## src/rtl/pc_next_unit.sv

```systemverilog
// pc_next_unit
//   Fetch-stage next-PC generator and program-counter register. Each cycle
//   the next PC is picked from five sources, highest priority first:
//   trap vector, branch target, return-address stack (RAS) top, jump target
//   and sequential pc+4. The PC is held on stall (trap still wins). The RAS
//   is circular: pushing onto a full stack overwrites the oldest entry.
//
// Ports
//   clk, rst_n          clock, asynchronous active-low reset
//   stall               hold PC and RAS; only trap is honoured
//   trap                load TRAP_VECTOR
//   branch_taken/target load branch_target
//   jump/jump_target    load jump_target; with call, push the link address
//   call                qualifies jump
//   ret                 pop RAS and load the popped address
//   pc, pc_plus4        registered PC and PC+4
//   redirect            one-cycle pulse after a non-sequential PC update
//   ras_empty/ras_full  RAS occupancy flags
//   ras_ovf/ras_unf     one-cycle pulses: push on full / ret on empty
module pc_next_unit #(
  parameter int unsigned  N           = 32,
  parameter int unsigned  RAS_DEPTH   = 4,
  parameter logic [N-1:0] RESET_PC    = '0,
  parameter logic [N-1:0] TRAP_VECTOR = N'(32'h0000_0080)
) (
  input  logic         clk,
  input  logic         rst_n,
  input  logic         stall,
  input  logic         trap,
  input  logic         branch_taken,
  input  logic [N-1:0] branch_target,
  input  logic         jump,
  input  logic         call,
  input  logic [N-1:0] jump_target,
  input  logic         ret,
  output logic [N-1:0] pc,
  output logic [N-1:0] pc_plus4,
  output logic         redirect,
  output logic         ras_empty,
  output logic         ras_full,
  output logic         ras_ovf,
  output logic         ras_unf
);

  localparam int unsigned PW = (RAS_DEPTH > 1) ? $clog2(RAS_DEPTH) : 1;
  localparam int unsigned CW = PW + 1;

  localparam logic [N-1:0]  ALIGN_MASK = ~N'(3);
  localparam logic [N-1:0]  PC_STEP    = N'(4);
  localparam logic [N-1:0]  RESET_PC_A = RESET_PC & ALIGN_MASK;
  localparam logic [CW-1:0] CNT_FULL   = CW'(RAS_DEPTH);

  logic [N-1:0]  pc_q, pc_d, pc_sel;
  logic [N-1:0]  pc_plus4_q, pc_plus4_d;
  logic [N-1:0]  ras_q [RAS_DEPTH];
  logic [N-1:0]  ras_d [RAS_DEPTH];
  logic [PW-1:0] ptr_q, ptr_d, ptr_inc;
  logic [CW-1:0] cnt_q, cnt_d;
  logic          redirect_q, redirect_d;
  logic          ras_ovf_q, ras_ovf_d;
  logic          ras_unf_q, ras_unf_d;
  logic          empty_w, full_w;

  assign empty_w = (cnt_q == '0);
  assign full_w  = (cnt_q == CNT_FULL);
  assign ptr_inc = ptr_q + PW'(1);

  always_comb begin
    pc_sel     = pc_q;
    ras_d      = ras_q;
    ptr_d      = ptr_q;
    cnt_d      = cnt_q;
    redirect_d = 1'b0;
    ras_ovf_d  = 1'b0;
    ras_unf_d  = 1'b0;

    if (trap) begin
      pc_sel     = TRAP_VECTOR;
      redirect_d = 1'b1;
    end else if (!stall) begin
      if (branch_taken) begin
        pc_sel     = branch_target;
        redirect_d = 1'b1;
      end else if (ret) begin
        if (empty_w) begin
          // Nothing to predict from: fall through sequentially.
          pc_sel    = pc_plus4_q;
          ras_unf_d = 1'b1;
        end else begin
          pc_sel     = ras_q[ptr_q];
          ptr_d      = ptr_q - PW'(1);
          cnt_d      = cnt_q - CW'(1);
          redirect_d = 1'b1;
        end
      end else if (jump) begin
        pc_sel     = jump_target;
        redirect_d = 1'b1;
        if (call) begin
          // pc_plus4_q is the link; on a full stack the slot after the top
          // holds the oldest entry, so advancing the pointer overwrites it.
          ras_d[ptr_inc] = pc_plus4_q;
          ptr_d          = ptr_inc;
          if (full_w) ras_ovf_d = 1'b1;
          else        cnt_d     = cnt_q + CW'(1);
        end
      end else begin
        pc_sel = pc_plus4_q;
      end
    end
  end

  assign pc_d       = pc_sel & ALIGN_MASK;
  assign pc_plus4_d = pc_d + PC_STEP;

  always_ff @(posedge clk or negedge rst_n) begin
    if (!rst_n) begin
      pc_q       <= RESET_PC_A;
      pc_plus4_q <= RESET_PC_A + PC_STEP;
      for (int i = 0; i < int'(RAS_DEPTH); i++) ras_q[i] <= '0;
      ptr_q      <= '0;
      cnt_q      <= '0;
      redirect_q <= 1'b0;
      ras_ovf_q  <= 1'b0;
      ras_unf_q  <= 1'b0;
    end else begin
      pc_q       <= pc_d;
      pc_plus4_q <= pc_plus4_d;
      ras_q      <= ras_d;
      ptr_q      <= ptr_d;
      cnt_q      <= cnt_d;
      redirect_q <= redirect_d;
      ras_ovf_q  <= ras_ovf_d;
      ras_unf_q  <= ras_unf_d;
    end
  end

  assign pc        = pc_q;
  assign pc_plus4  = pc_plus4_q;
  assign redirect  = redirect_q;
  assign ras_empty = empty_w;
  assign ras_full  = full_w;
  assign ras_ovf   = ras_ovf_q;
  assign ras_unf   = ras_unf_q;

endmodule

```

## config.mk

```make
export PLATFORM = ihp-sg13g2
export DESIGN_NAME = pc_next_unit
export DESIGN_NICKNAME = d
export VERILOG_FILES = /design/src/rtl/pc_next_unit.sv
export SDC_FILE = /design/constraint.sdc
export NUM_CORES = 1
export LEC_CHECK = 0
export ABC_AREA = 1
export BUFFER_PORTS_ARGS = -buffer_cell sg13g2_buf_4
export CORE_AREA = 18 18 201 204
export DETAILED_ROUTE_END_ITERATION = 8
export DIE_AREA = 0 0 219 222
export PLACE_DENSITY = 0.67
export SLEW_MARGIN = 10
export SYNTH_ARGS = -nofsm -noshare
export SYNTH_HDL_FRONTEND = slang
export SYNTH_SLANG_ARGS = --single-unit
```

## constraint.sdc

```tcl
create_clock -name clk -period 4 [get_ports clk]
set_input_delay 0.2 -clock clk [delete_from_list [all_inputs] [get_ports clk]]
set_output_delay 0.2 -clock clk [all_outputs]
set_load 0.01 [all_outputs]
```

Word-level counts from Yosys, hierarchy flattened
Index checks and enable logic that the tools add are counted.
- register bits: 198
- output and inout port bits: 69
- logic and storage cells: 74
- input bits: 72
- mux-type cells: 39
- equality and inequality tests: 3
- $lt $le $gt $ge: 3
- add/subtract/negate cells: 5
- reduce and logical (&&, ||, !) cells: 7
- bitwise operators: 6
- operators by type and width (operator ; number):
    $mux W32 ; 9
    $bwmux W128 ; 1
    $bmux W32 S2 ; 1
    $demux W32 S2 ; 1
    $add A32 B3 Y32 const B ; 1
    $mux W1 ; 18
    $mux W3 ; 5
    $reduce_and A6 Y1 ; 2
    $mux W2 ; 4
    $reduce_and A7 Y1 ; 1
    $ge A3 B3 Y1 const B ; 2
    $not A2 Y3 ; 2
    $ne A2 B2 Y1 const B ; 2
    $not A1 Y1 ; 4
    $reduce_bool A2 Y1 ; 2
    $add A3 B1 Y3 const B ; 1
    $eq A3 B3 Y1 const B ; 1
    $logic_not A3 Y1 ; 1
    $lt A3 B1 Y1 const B ; 1
    $sub A3 B1 Y3 const B ; 1
    $add A2 B1 Y2 const B ; 1
    $sub A2 B1 Y2 const B ; 1
    $logic_and A1 B1 Y1 ; 1

Logic depth before layout (Yosys ltp)
Gate-level depths: netlist of run 1.
- depth in word-level cells: 10
- mapped depth: 23
- gate-level depth less buffers: 22

Least setup slack after synthesis of run 1
OpenSTA, ideal clock, no wires.
- kind: flip-flop to flip-flop
- start: register cnt_q[0]
- end: register pc_plus4_q[30], in the netlist pc_plus4[30]
- path slack: 1353 ps
- cell stages (with the launch flop): 22
- buffers on the path: 2
- setup time: 119 ps
- clock period less this slack: 2647 ps
- arrival: 2528 ps
- required time: 3881 ps
- path through: dfrbpq_1 > buf_8 > nor2_2 > nand3_1 > nand2_2 > buf_8 > a21oi_2 > nand2_2 > nand2_2 > nand2_2 > nand2_2 > nor3_2 > nand4_1 > nor3_2 > nand4_1 > nor3_2 > nand4_1 > nor3_2 > nand4_1 > nor3_2 > nand3_1 > nand2_1
- word-level cells in the longest chain between the ends: 7
- ends and longest elaborated chain (what ; line ; text):
    start, declared ; 58 ; logic [CW-1:0] cnt_q, cnt_d;
    start signal, assigned ; 130 ; cnt_q <= cnt_d;
    $logic_not A3 Y1 ; 64 ; assign empty_w = (cnt_q == '0);
    $mux W32 ; 85 ; if (empty_w) begin
    $mux W32 ; 84 ; end else if (ret) begin
    $mux W32 ; 81 ; if (branch_taken) begin
    $mux W32 ; 80 ; end else if (!stall) begin
    $mux W32 ; 77 ; if (trap) begin
    via pc_sel[3] ; 53 ; logic [N-1:0] pc_q, pc_d, pc_sel;
    $add A32 B3 Y32 ; 113 ; assign pc_plus4_d = pc_d + PC_STEP;
    via pc_plus4_d[30] ; 54 ; logic [N-1:0] pc_plus4_q, pc_plus4_d;
    end signal, assigned ; 118 ; pc_plus4_q <= RESET_PC_A + PC_STEP;
    end signal, assigned ; 127 ; pc_plus4_q <= pc_plus4_d;
    end, declared ; 54 ;
The timed path passes the listed nets, and every way through them passes these cells.
A chain may end at the register's enable or synchronous reset.

Worst setup path in the final report of run 1
- start: register ptr_q[0]
- end: register pc_plus4_q[31], in the netlist pc_plus4[31]
- word-level cells in the longest chain between the ends: 10
- ends and longest elaborated chain (what ; line ; text):
    start, declared ; 57 ; logic [PW-1:0] ptr_q, ptr_d, ptr_inc;
    start signal, assigned ; 129 ; ptr_q <= ptr_d;
    $not A2 Y3 (not written as such) ; 90 ; pc_sel = ras_q[ptr_q];
    $bmux W32 S2 ; 90 ;
    $mux W32 (not written as such) (2 in a row) ; 90 ;
    $mux W32 ; 85 ;
    $mux W32 ; 84 ;
    $mux W32 ; 81 ;
    $mux W32 ; 80 ;
    $mux W32 ; 77 ;
    via pc_sel[8] ; 53 ;
    $add A32 B3 Y32 ; 113 ;
    via pc_plus4_d[31] ; 54 ;
The timed path passes the listed nets, and every way through them passes these cells. The select of a mux whose other input is x is not followed.

==> results of run 1 <==
[synth_stat cells]
master,n,area share (%)
nor2_2,5,0.34
nand3b_1,20,1.6
a21oi_1,63,3.6
nor2b_1,25,1.4
buf_1,59,2.7
nand4_1,4,0.27
nor2_1,22,1.0
nand2b_1,7,0.40
buf_2,3,0.17
buf_4,2,0.18
inv_1,90,3.1
nor3_2,5,0.51
tielo,1,0.046
nand2_1,154,7.0
buf_8,2,0.30
nand3_1,12,0.69
a22oi_1,96,6.6
dfrbpq_1,188,58
xor2_1,6,0.55
o21ai_1,145,8.3
xnor2_1,19,1.7
and2_1,7,0.40
a21oi_2,1,0.091
nand2_2,7,0.48
nor3_1,4,0.23
inv_2,6,0.27
[registers in the layout, summed over array words and instances (netlist names)]
name,cells
ras_q,120
pc,30
pc_plus4,30
cnt_q,3
ptr_q,2
ras_ovf,1
ras_unf,1
redirect,1
[stage by stage]
stage,total power (uW),utilization (%),setup WS (ns),instance area [sq um],hold WS (ns)
3_5_place_dp,3529,54.61,0.2999,18070,0.2787
4_1_cts,5289,59.22,0.2609,19600,0.01756
5_1_grt,5450,59.40,0.06723,19660,0.02520
2_1_floorplan,3242,-,1.353,15900,0.2658
3_3_place_gp,3516,54.61,0.4131,18070,0.2748
6_report,5271,59.40,0.4697,19660,0.04505
[logic make-up (layout without fill, tap and decap cells)]
group                  count (synthesis)  in the layout  share of synthesized area [%]
AO/OA/AOI/OAI                        305            305                          18.54
XOR/XNOR                              25             25                          2.286
buffers and inverters                162            395                          6.709
AND/OR/NAND/NOR                      272            272                          14.40
flip-flops                           188            188                          58.02
other                                  1              4                        0.04572
[what timing repair did]
| action | CTS | global route |
|---|---|---|
| hold buffers | 0 | 1 |
| endpoints found under the setup margin | 0 | 5 |
| hold endpoints to repair | 0 | 4 |
| setup buffers | 0 | 5 |
[critical path: cells and delay by family (launching register included)]
family,cells,cell delay (ns)
xor+xnor,1,0.10
simple gates,12,2.18
buf+inv,4,0.56
flops,1,0.24
compound gates,3,0.31
[cell type report]
cell class                 instances  area, sq um
inverter                          96        533.4
timing repair buffer             246         2765
fill                            1776        13440
sequential                       188         9210
multi-input combinational        602         5596
clock buffer                      49         1504
tie                                4        29.03
clock inverter                     4        21.77
[final timing paths]
path                                start            to  slack (ns)  depth (start not counted)
min in group asynchronous           rst_n     ras_q[13]        0.40                          2
worst max-delay path             ptr_q[0]  pc_plus4[31]        0.47                         20
max in group asynchronous           rst_n       ras_unf        2.33                          7
worst min register to register  ras_q[35]     ras_q[35]        0.29                          2
worst max register to register   ptr_q[0]  pc_plus4[31]        0.47                         20
worst min-delay path                 call       ras_ovf        0.05                          3
[layer usage]
layer   GRT usage, %  share of wire, %
Metal5             0              0.10
Metal4       0.01839               1.9
Metal3         15.66                46
Metal2         22.65                52
[report_power, final]
part / total [uW] / switching (uW) / internal (uW)
Clock: 1760 / 572 / 1190
Combinational: 642 / 405 / 237
Sequential: 2870 / 81.6 / 2790
Total: 5270 / 1060 / 4210
==> impl_metrics.py, run 1 <==
metrics = {
    "outcome": {
        "status": "finished, violations left",
        "violations": "max-fanout violations",
    },
    "sta": {
        "tns_ns": 0,
        "maxSlewHeadroom_pct": 87.66,
        "drv_fanout": 1,
        "max_freq_mhz": 283.3,
        "rsz0062_at_grt": "false",
        "setup_violations": 0,
        "final.min_clock_period_ns": 3.530,
        "fin_skew_ns": 0.01163,
        "hold_viol_final": 0,
        "tightest_slew_ns": 0.3094,
        "period_share_pct": 88.26,
        "timing.final.max_slew_violations": 0,
    },
    "worst_setup_path": {
        "crit_path_max_incr_delay_ns": 0.31,
        "path_cells": "inv_2 > nor2_1 > buf_1 > a22oi_1 > a21oi_1 > nor2_1 > a21oi_1 > nand2b_1 > nand4_1 > nor3_2 > nand4_1 > nor3_2 > nand4_1 > buf_2 > nor3_2 > inv_1 > nor3_1 > and2_1 > nand2b_1 > xnor2_1",
        "cp_slowest_cell": "nand4_1",
        "critPathKind": "register to register",
        "required_ns": 4.25,
        "cp_max_fo": 8,
        "crit_arrival_ns": 3.78,
        "cp-end-kind": "register",
        "start_kind": "register",
    },
    "detailed_routing": {
        "wl_metal2_mm": 17.52,
        "drt-total-wl_mm": 33.68,
        "dr_wl_metal3_mm": 15.49,
        "dr_wl_metal4_microns": 631,
        "wl_per_cell_microns": 28.32,
        "first_pass_iters": 4,
        "drtIter0Drc": 360,
        "ant_nets": 0,
        "route.detailed.drc": 0,
        "drt-vias-per-instance": 6.219,
        "vias": 7394,
    },
    "layout": {
        "area_growth_pct": 23.81,
        "layout-drive-gt1-share_pct": 17.58,
        "layout.cells.non_filler": 1189,
        "fin_nets": 1259,
        "antenna_cells": 0,
        "final_common_cell": "dfrbpq_1",
        "layout_common_cells": "dfrbpq_1, nand2_1, o21ai_1, buf_4, buf_1",
    },
    "synth": {
        "avgSynthCellArea_sq_um": 16.66,
        "seq_area_frac_synth_pct": 58.02,
        "yosysUniqueCellTypes": 26,
        "ys.warnings.count": 1,
        "ys_seq_elements": 188,
        "syn_inst": 953,
        "syn_area_sq_um": 15880,
    },
    "floorplan": {
        "well_tap_count": 0,
        "die_y_microns": 222,
        "num_rows": 48,
        "ios": 141,
        "core_sq_um": 33090,
        "die_x_microns": 219,
        "initial_core_util_pct": 47.98,
        "die_area_sq_um": 48620,
    },
    "placement": {
        "gp_congestion": 0.5271,
        "dp_hpwl_mm": 25.92,
        "port_buffers": 132,
        "dp.cells": 1130,
    },
    "clocking": {
        "clk_path_buf_depth": 3,
        "cts_inserted_buffers": 49,
        "cts-root-buf": "buf_8",
        "htreeDepth": 5,
        "cts.sinks": 188,
        "cts_resized": 0,
        "clk_latency_ns": 0.38,
        "cts_tree": "built",
        "path_clk_slew_ns": 0.03,
    },
    "grt": {
        "grt_use_total_pct": 9.388,
        "overflow": 0,
        "grt_pass1_wl_mm": 53.11,
        "antenna_found_initial": 0,
        "grt_pass1_vias": 7787,
        "grt_max_degree": 17,
    },
    "power": {
        "power.leakage_uw": 0.9620,
        "peakVddDrop_uv": 8677,
        "power_density_nw_per_um2": 268.1,
    },
    "hold_path": {
        "hp-class": "input port to register",
    },
    "flow_run": {
        "maxCapViolations": 0,
    },
}
Note: power is estimated with default switching activity, not from simulation.
==> inputs of run 2 (changes only) <==
Settings changed: CELL_PAD_IN_SITES_DETAIL_PLACEMENT set to 0, CELL_PAD_IN_SITES_GLOBAL_PLACEMENT set to 1, PLACE_DENSITY 0.67 to 0.82.
==> run 2 against run 1 <==
  * The run still ends with max-fanout violations unresolved
  * Clock skew shrank 0.0057 ns
  * Utilization is 0.17 points lower
  * Sequential share of layout area up 0.13 points
  * Non-clock buffer count is 5 lower
  * Sequential power about the same
  * Largest cell class unchanged
  * Largest power group unchanged
==> impl_metrics.py, run 2 (synthesis gave the netlist of run 1 again) <==
metrics = {
    "worst_setup_path": {
        "crit_path_max_incr_delay_ns": 0.29,
        "required_ns": 4.25,
        "critical_path_buf_inv_count": 3,
        "crit_path_frequent_cell": "nor3_2",
        "r2r_cells": 20,
        "cp_max_fo": 8,
        "start_kind": "register",
        "path_delay_family": "simple AND/OR/NAND/NOR gates",
        "crit_arrival_ns": 3.80,
        "startpoint": "cnt_q[0]",
        "r2r_end": "pc_plus4[31]",
        "worst-path-stages": 20,
        "cp-end-kind": "register",
        "r2r_setup_slack_ns": 0.45,
        "path_cells": "nor2_2 > nand3_1 > nand2_2 > buf_1 > nand2_1 > nand3_1 > a21oi_1 > nor3_2 > nand4_1 > nor3_2 > nand4_1 > nor3_2 > nand4_1 > buf_2 > nor3_2 > inv_1 > nor3_1 > and2_1 > nand2b_1 > xnor2_1",
        "critPathKind": "register to register",
        "cp_slowest_cell": "nand4_1",
        "r2r_start": "cnt_q[0]",
    },
    "sta": {
        "drv_fanout": 1,
        "hold_viol_final": 0,
        "final.min_clock_period_ns": 3.554,
        "whs_ns": 0.04260,
        "period_share_pct": 88.84,
        "rsz0062_at_grt": "false",
        "tns_ns": 0,
        "tightest_slew_ns": 0.3212,
        "timing.final.max_slew_violations": 0,
        "fin_ws_ns": 0.4463,
        "max_freq_mhz": 281.4,
        "maxSlewHeadroom_pct": 87.19,
        "setup_violations": 0,
        "fin_skew_ns": 0.005922,
    },
    "clocking": {
        "postCtsSetupBuffers": 0,
        "cts_resized": 0,
        "cts_inserted_buffers": 49,
        "cts_tree": "built",
        "clk_path_buf_depth": 3,
        "path_clk_slew_ns": 0.03,
        "htreeDepth": 5,
        "clk_latency_ns": 0.37,
        "cts-root-buf": "buf_8",
        "cts.sinks": 188,
        "ctsHoldBuffers": 0,
    },
    "floorplan": {
        "core_sq_um": 33090,
        "die_area_sq_um": 48620,
        "well_tap_count": 0,
        "die_x_microns": 219,
        "initial_core_util_pct": 47.98,
        "die_y_microns": 222,
        "num_rows": 48,
        "ios": 141,
    },
    "layout": {
        "final_common_cell": "dfrbpq_1",
        "layout-drive-gt1-share_pct": 17.40,
        "largest_reg_flops": 120,
        "finalInstanceArea_sq_um": 19600,
        "layout_common_cells": "dfrbpq_1, nand2_1, o21ai_1, buf_4, buf_1",
        "fin_nets": 1254,
        "area_growth_pct": 23.46,
        "max_flop_register": "ras_q",
        "antenna_cells": 0,
    },
    "grt": {
        "grt_max_degree": 17,
        "overflow": 0,
        "grt_pass1_wl_mm": 53.23,
        "grt_use_total_pct": 9.426,
        "grt_pass1_vias": 7704,
        "antenna_found_initial": 0,
    },
    "detailed_routing": {
        "ant_nets": 0,
        "route.detailed.drc": 0,
        "vias": 7369,
        "drtIter0Drc": 318,
        "first_pass_iters": 4,
        "drt-total-wl_mm": 34.23,
        "drt-vias-per-instance": 6.224,
        "wl_per_cell_microns": 28.91,
    },
    "outcome": {
        "violations": "max-fanout violations",
        "status": "finished, violations left",
    },
    "power": {
        "total_power_uw": 5285,
        "peakVddDrop_uv": 7504,
        "power.leakage_uw": 0.9672,
        "power_density_nw_per_um2": 269.6,
    },
    "placement": {
        "dp_slack_ns": 0.3601,
        "dp_hpwl_mm": 26.23,
        "port_buffers": 132,
        "dpl-instance-area_sq_um": 18060,
        "gp_congestion": 0.5254,
    },
    "hold_path": {
        "hold_path.startpoint": "call",
        "hp-class": "input port to register",
        "hold_end": "ras_ovf",
        "hold_depth": 3,
    },
    "flow_run": {
        "maxCapViolations": 0,
    },
}
-- run 2: cell types whose count changed in the layout (fill, tap and decap cells not counted), sizes merged --
cell         delta
dlygate4sd3     -1
buf             -4
-- run 2: layout make-up --
type,instances,area [sq um]
tie,4,29.03
clock buffer,49,1504
timing repair buffer,241,2709
fill,1780,13490
clock inverter,4,21.77
inverter,96,533.4
multi-input combinational,602,5596
sequential,188,9210
-- run 2: how the worst max path moves through the flow --
stage | endpoint
floorplan | pc_plus4[30]
global placement | pc_plus4[31]
detailed placement | pc_plus4[31]
CTS | pc_plus4[31]
global route | pc_plus4[31]
finish | pc_plus4[31]
-- run 2: stage by stage --
step           instances  utilization [%]
6_report            1184            59.23
5_1_grt             1184            59.23
4_1_cts             1182            59.18
3_5_place_dp        1129            54.57
3_3_place_gp        1129            54.57
2_1_floorplan        956                -
-- run 2: layer usage --
layer / share of wire, % / wire, microns / vias to the layer above / track usage [%]
Metal2: 55 / 18750 / 3436 / 23.77
Metal3: 44 / 15050 / 96 / 14.96
Metal5: 0.0029 / 1 / - / 0
Metal4: 1.2 / 420 / 2 / 0
Metal1: - / - / 3835 / -
-- run 2: where the power goes --
group	total (uW)	internal, uW	switching (uW)
Clock	1770	1190	583
Combinational	645	238	407
Sequential	2870	2790	81.5
-- run 2: worst register-to-register path, stage delays in order, from the launching register on --
cell and delay, ns:
dfrbpq_1 0.25, nor2_2 0.08, nand3_1 0.16, nand2_2 0.12, buf_1 0.19, nand2_1 0.08
nand3_1 0.05, a21oi_1 0.12, nor3_2 0.19, nand4_1 0.29, nor3_2 0.24, nand4_1 0.29
nor3_2 0.23, nand4_1 0.15, buf_2 0.12, nor3_2 0.14, inv_1 0.12, nor3_1 0.23
and2_1 0.18, nand2b_1 0.10, xnor2_1 0.10
==> inputs of run 3 (changes only) <==
--- a/config.mk
+++ b/config.mk
@@ -10,7 +10,7 @@
 export CELL_PAD_IN_SITES_DETAIL_PLACEMENT = 0
 export CELL_PAD_IN_SITES_GLOBAL_PLACEMENT = 1
-export CORE_AREA = 18 18 201 204
+export CORE_AREA = 24 24 207 210
 export DETAILED_ROUTE_END_ITERATION = 8
-export DIE_AREA = 0 0 219 222
+export DIE_AREA = 0 0 231 234
 export PLACE_DENSITY = 0.82
 export SLEW_MARGIN = 10
==> constraint.sdc (replaced) <==
create_clock -name clk -period 4 [get_ports clk]
set_input_delay 0.8 -clock clk [delete_from_list [all_inputs] [get_ports clk]]
set_output_delay 0.8 -clock clk [all_outputs]
set_load 0.01 [all_outputs]
==> run 3 against run 2 <==
  * The run still ends with max-fanout violations unresolved
  * Via count increased by 1.4%
  * Design area grew 0.21%
  * Maximum frequency up 2.4%
  * Flip-flop and latch count is the same
==> impl_metrics.py, run 3 (synthesis gave the netlist of run 1 again) <==
metrics = {
    "placement": {
        "port_buffers": 132,
        "dp_hpwl_mm": 27.28,
        "gp_congestion": 0.5495,
        "dpl-instance-area_sq_um": 18120,
        "dp_slack_ns": 0.1545,
    },
    "detailed_routing": {
        "first_pass_iters": 4,
        "wl_per_cell_microns": 29.41,
        "route.detailed.drc": 0,
        "vias": 7471,
        "drt-total-wl_mm": 35.00,
        "drtIter0Drc": 385,
        "ant_nets": 0,
        "drt-vias-per-instance": 6.278,
    },
    "sta": {
        "max_freq_mhz": 288.0,
        "rsz0062_at_grt": "false",
        "drv_fanout": 1,
        "fin_ws_ns": 0.5283,
        "timing.final.max_slew_violations": 0,
        "tightest_slew_ns": 0.3064,
        "maxSlewHeadroom_pct": 87.78,
        "setup_violations": 0,
        "whs_ns": 0.2867,
        "final.min_clock_period_ns": 3.472,
        "fin_skew_ns": 0.005031,
        "hold_viol_final": 0,
        "period_share_pct": 86.79,
        "tns_ns": 0,
    },
    "layout": {
        "layout-drive-gt1-share_pct": 17.23,
        "largest_reg_flops": 120,
        "layout_common_cells": "dfrbpq_1, nand2_1, o21ai_1, buf_4, buf_1",
        "antenna_cells": 0,
        "fin_nets": 1260,
        "finalInstanceArea_sq_um": 19640,
        "final_common_cell": "dfrbpq_1",
        "area_growth_pct": 23.72,
        "utilization_pct": 59.20,
        "max_flop_register": "ras_q",
    },
    "floorplan": {
        "initial_core_util_pct": 47.85,
        "num_rows": 48,
        "die_area_sq_um": 54050,
        "die_x_microns": 231,
        "well_tap_count": 0,
        "die_y_microns": 234,
        "ios": 141,
        "core_sq_um": 33180,
    },
    "clocking": {
        "cts_tree": "built",
        "cts_resized": 0,
        "cts-root-buf": "buf_8",
        "cts.sinks": 188,
        "path_clk_slew_ns": 0.03,
        "clk_path_buf_depth": 3,
        "cts_inserted_buffers": 49,
        "postCtsSetupBuffers": 0,
        "htreeDepth": 5,
        "clk_latency_ns": 0.37,
        "ctsHoldBuffers": 0,
    },
    "worst_setup_path": {
        "cp_slowest_cell": "nand4_1",
        "crit_path_max_incr_delay_ns": 0.29,
        "path_cells": "buf_4 > nand3_1 > nand2_2 > a21oi_1 > nand2_1 > nand2b_1 > nand2_2 > nand2_2 > nor3_2 > nand4_1 > nor3_2 > nand4_1 > nor3_2 > nand4_1 > nor3_2 > inv_1 > nor3_1 > and2_1 > nand2b_1 > xnor2_1",
        "cp_max_fo": 6,
        "crit_path_frequent_cell": "nor3_2",
        "cp-end-kind": "register",
        "r2r_cells": 19,
        "start_kind": "input port",
        "required_ns": 4.25,
        "critPathKind": "input port to register",
        "crit_arrival_ns": 3.72,
    },
    "grt": {
        "grt_pass1_wl_mm": 54.05,
        "grt_max_degree": 17,
        "grt_use_total_pct": 8.580,
        "grt_pass1_vias": 7803,
        "overflow": 0,
        "antenna_found_initial": 0,
    },
    "power": {
        "peakVddDrop_uv": 6712,
        "power_density_nw_per_um2": 269.1,
        "power.leakage_uw": 0.9670,
    },
    "hold_path": {
        "hp-class": "register to register",
        "hold_depth": 2,
    },
    "outcome": {
        "violations": "max-fanout violations",
        "status": "finished, violations left",
    },
    "flow_run": {
        "maxCapViolations": 0,
    },
}
[run 3: cell count changes in the layout (fill, tap and decap cells not counted), sizes merged]
| cell | change |
|---|---|
| buf | +6 |
[run 3: worst paths after layout]
kind	from	end	slack, ns
worst min register to register	ras_q[99]	ras_q[99]	0.29
worst max-delay path	ret	pc_plus4[31]	0.53
worst max register to register	ptr_q[1]	pc_plus4[31]	0.66
min in group asynchronous	rst_n	pc[12]	0.64
worst min-delay path	ras_q[99]	ras_q[99]	0.29
max in group asynchronous	rst_n	ras_q[36]	2.33
[run 3: critical path: cells and delay by family]
family          cells  cell delay, ns
compound gates      1            0.11
xor+xnor            1            0.11
buf+inv             2            0.21
simple gates       16            2.50
[run 3: layout make-up]
type | count | area (sq um)
multi-input combinational | 602 | 5596
inverter | 96 | 533.4
tie | 4 | 29.03
clock buffer | 49 | 1504
sequential | 188 | 9210
clock inverter | 4 | 21.77
fill | 1788 | 13540
timing repair buffer | 247 | 2751
[run 3: report_power, final]
part,internal [uW],switching (uW)
combinational,238,407
sequential,2790,81.2
clock,1190,584
[run 3: layer usage]
metal   routed length [microns]  track usage, %  vias up
Metal1                        -               -     3844
Metal4                      688               0        0
Metal5                        0               0        -
Metal2                    18640           21.23     3505
Metal3                    15670           13.89      122
[run 3: per-stage QoR]
stage          instances  total power (uW)
5_1_grt             1190              5462
3_3_place_gp        1137              3524
4_1_cts             1190              5299
6_report            1190              5286
3_5_place_dp        1137              3534
2_1_floorplan        956              3242
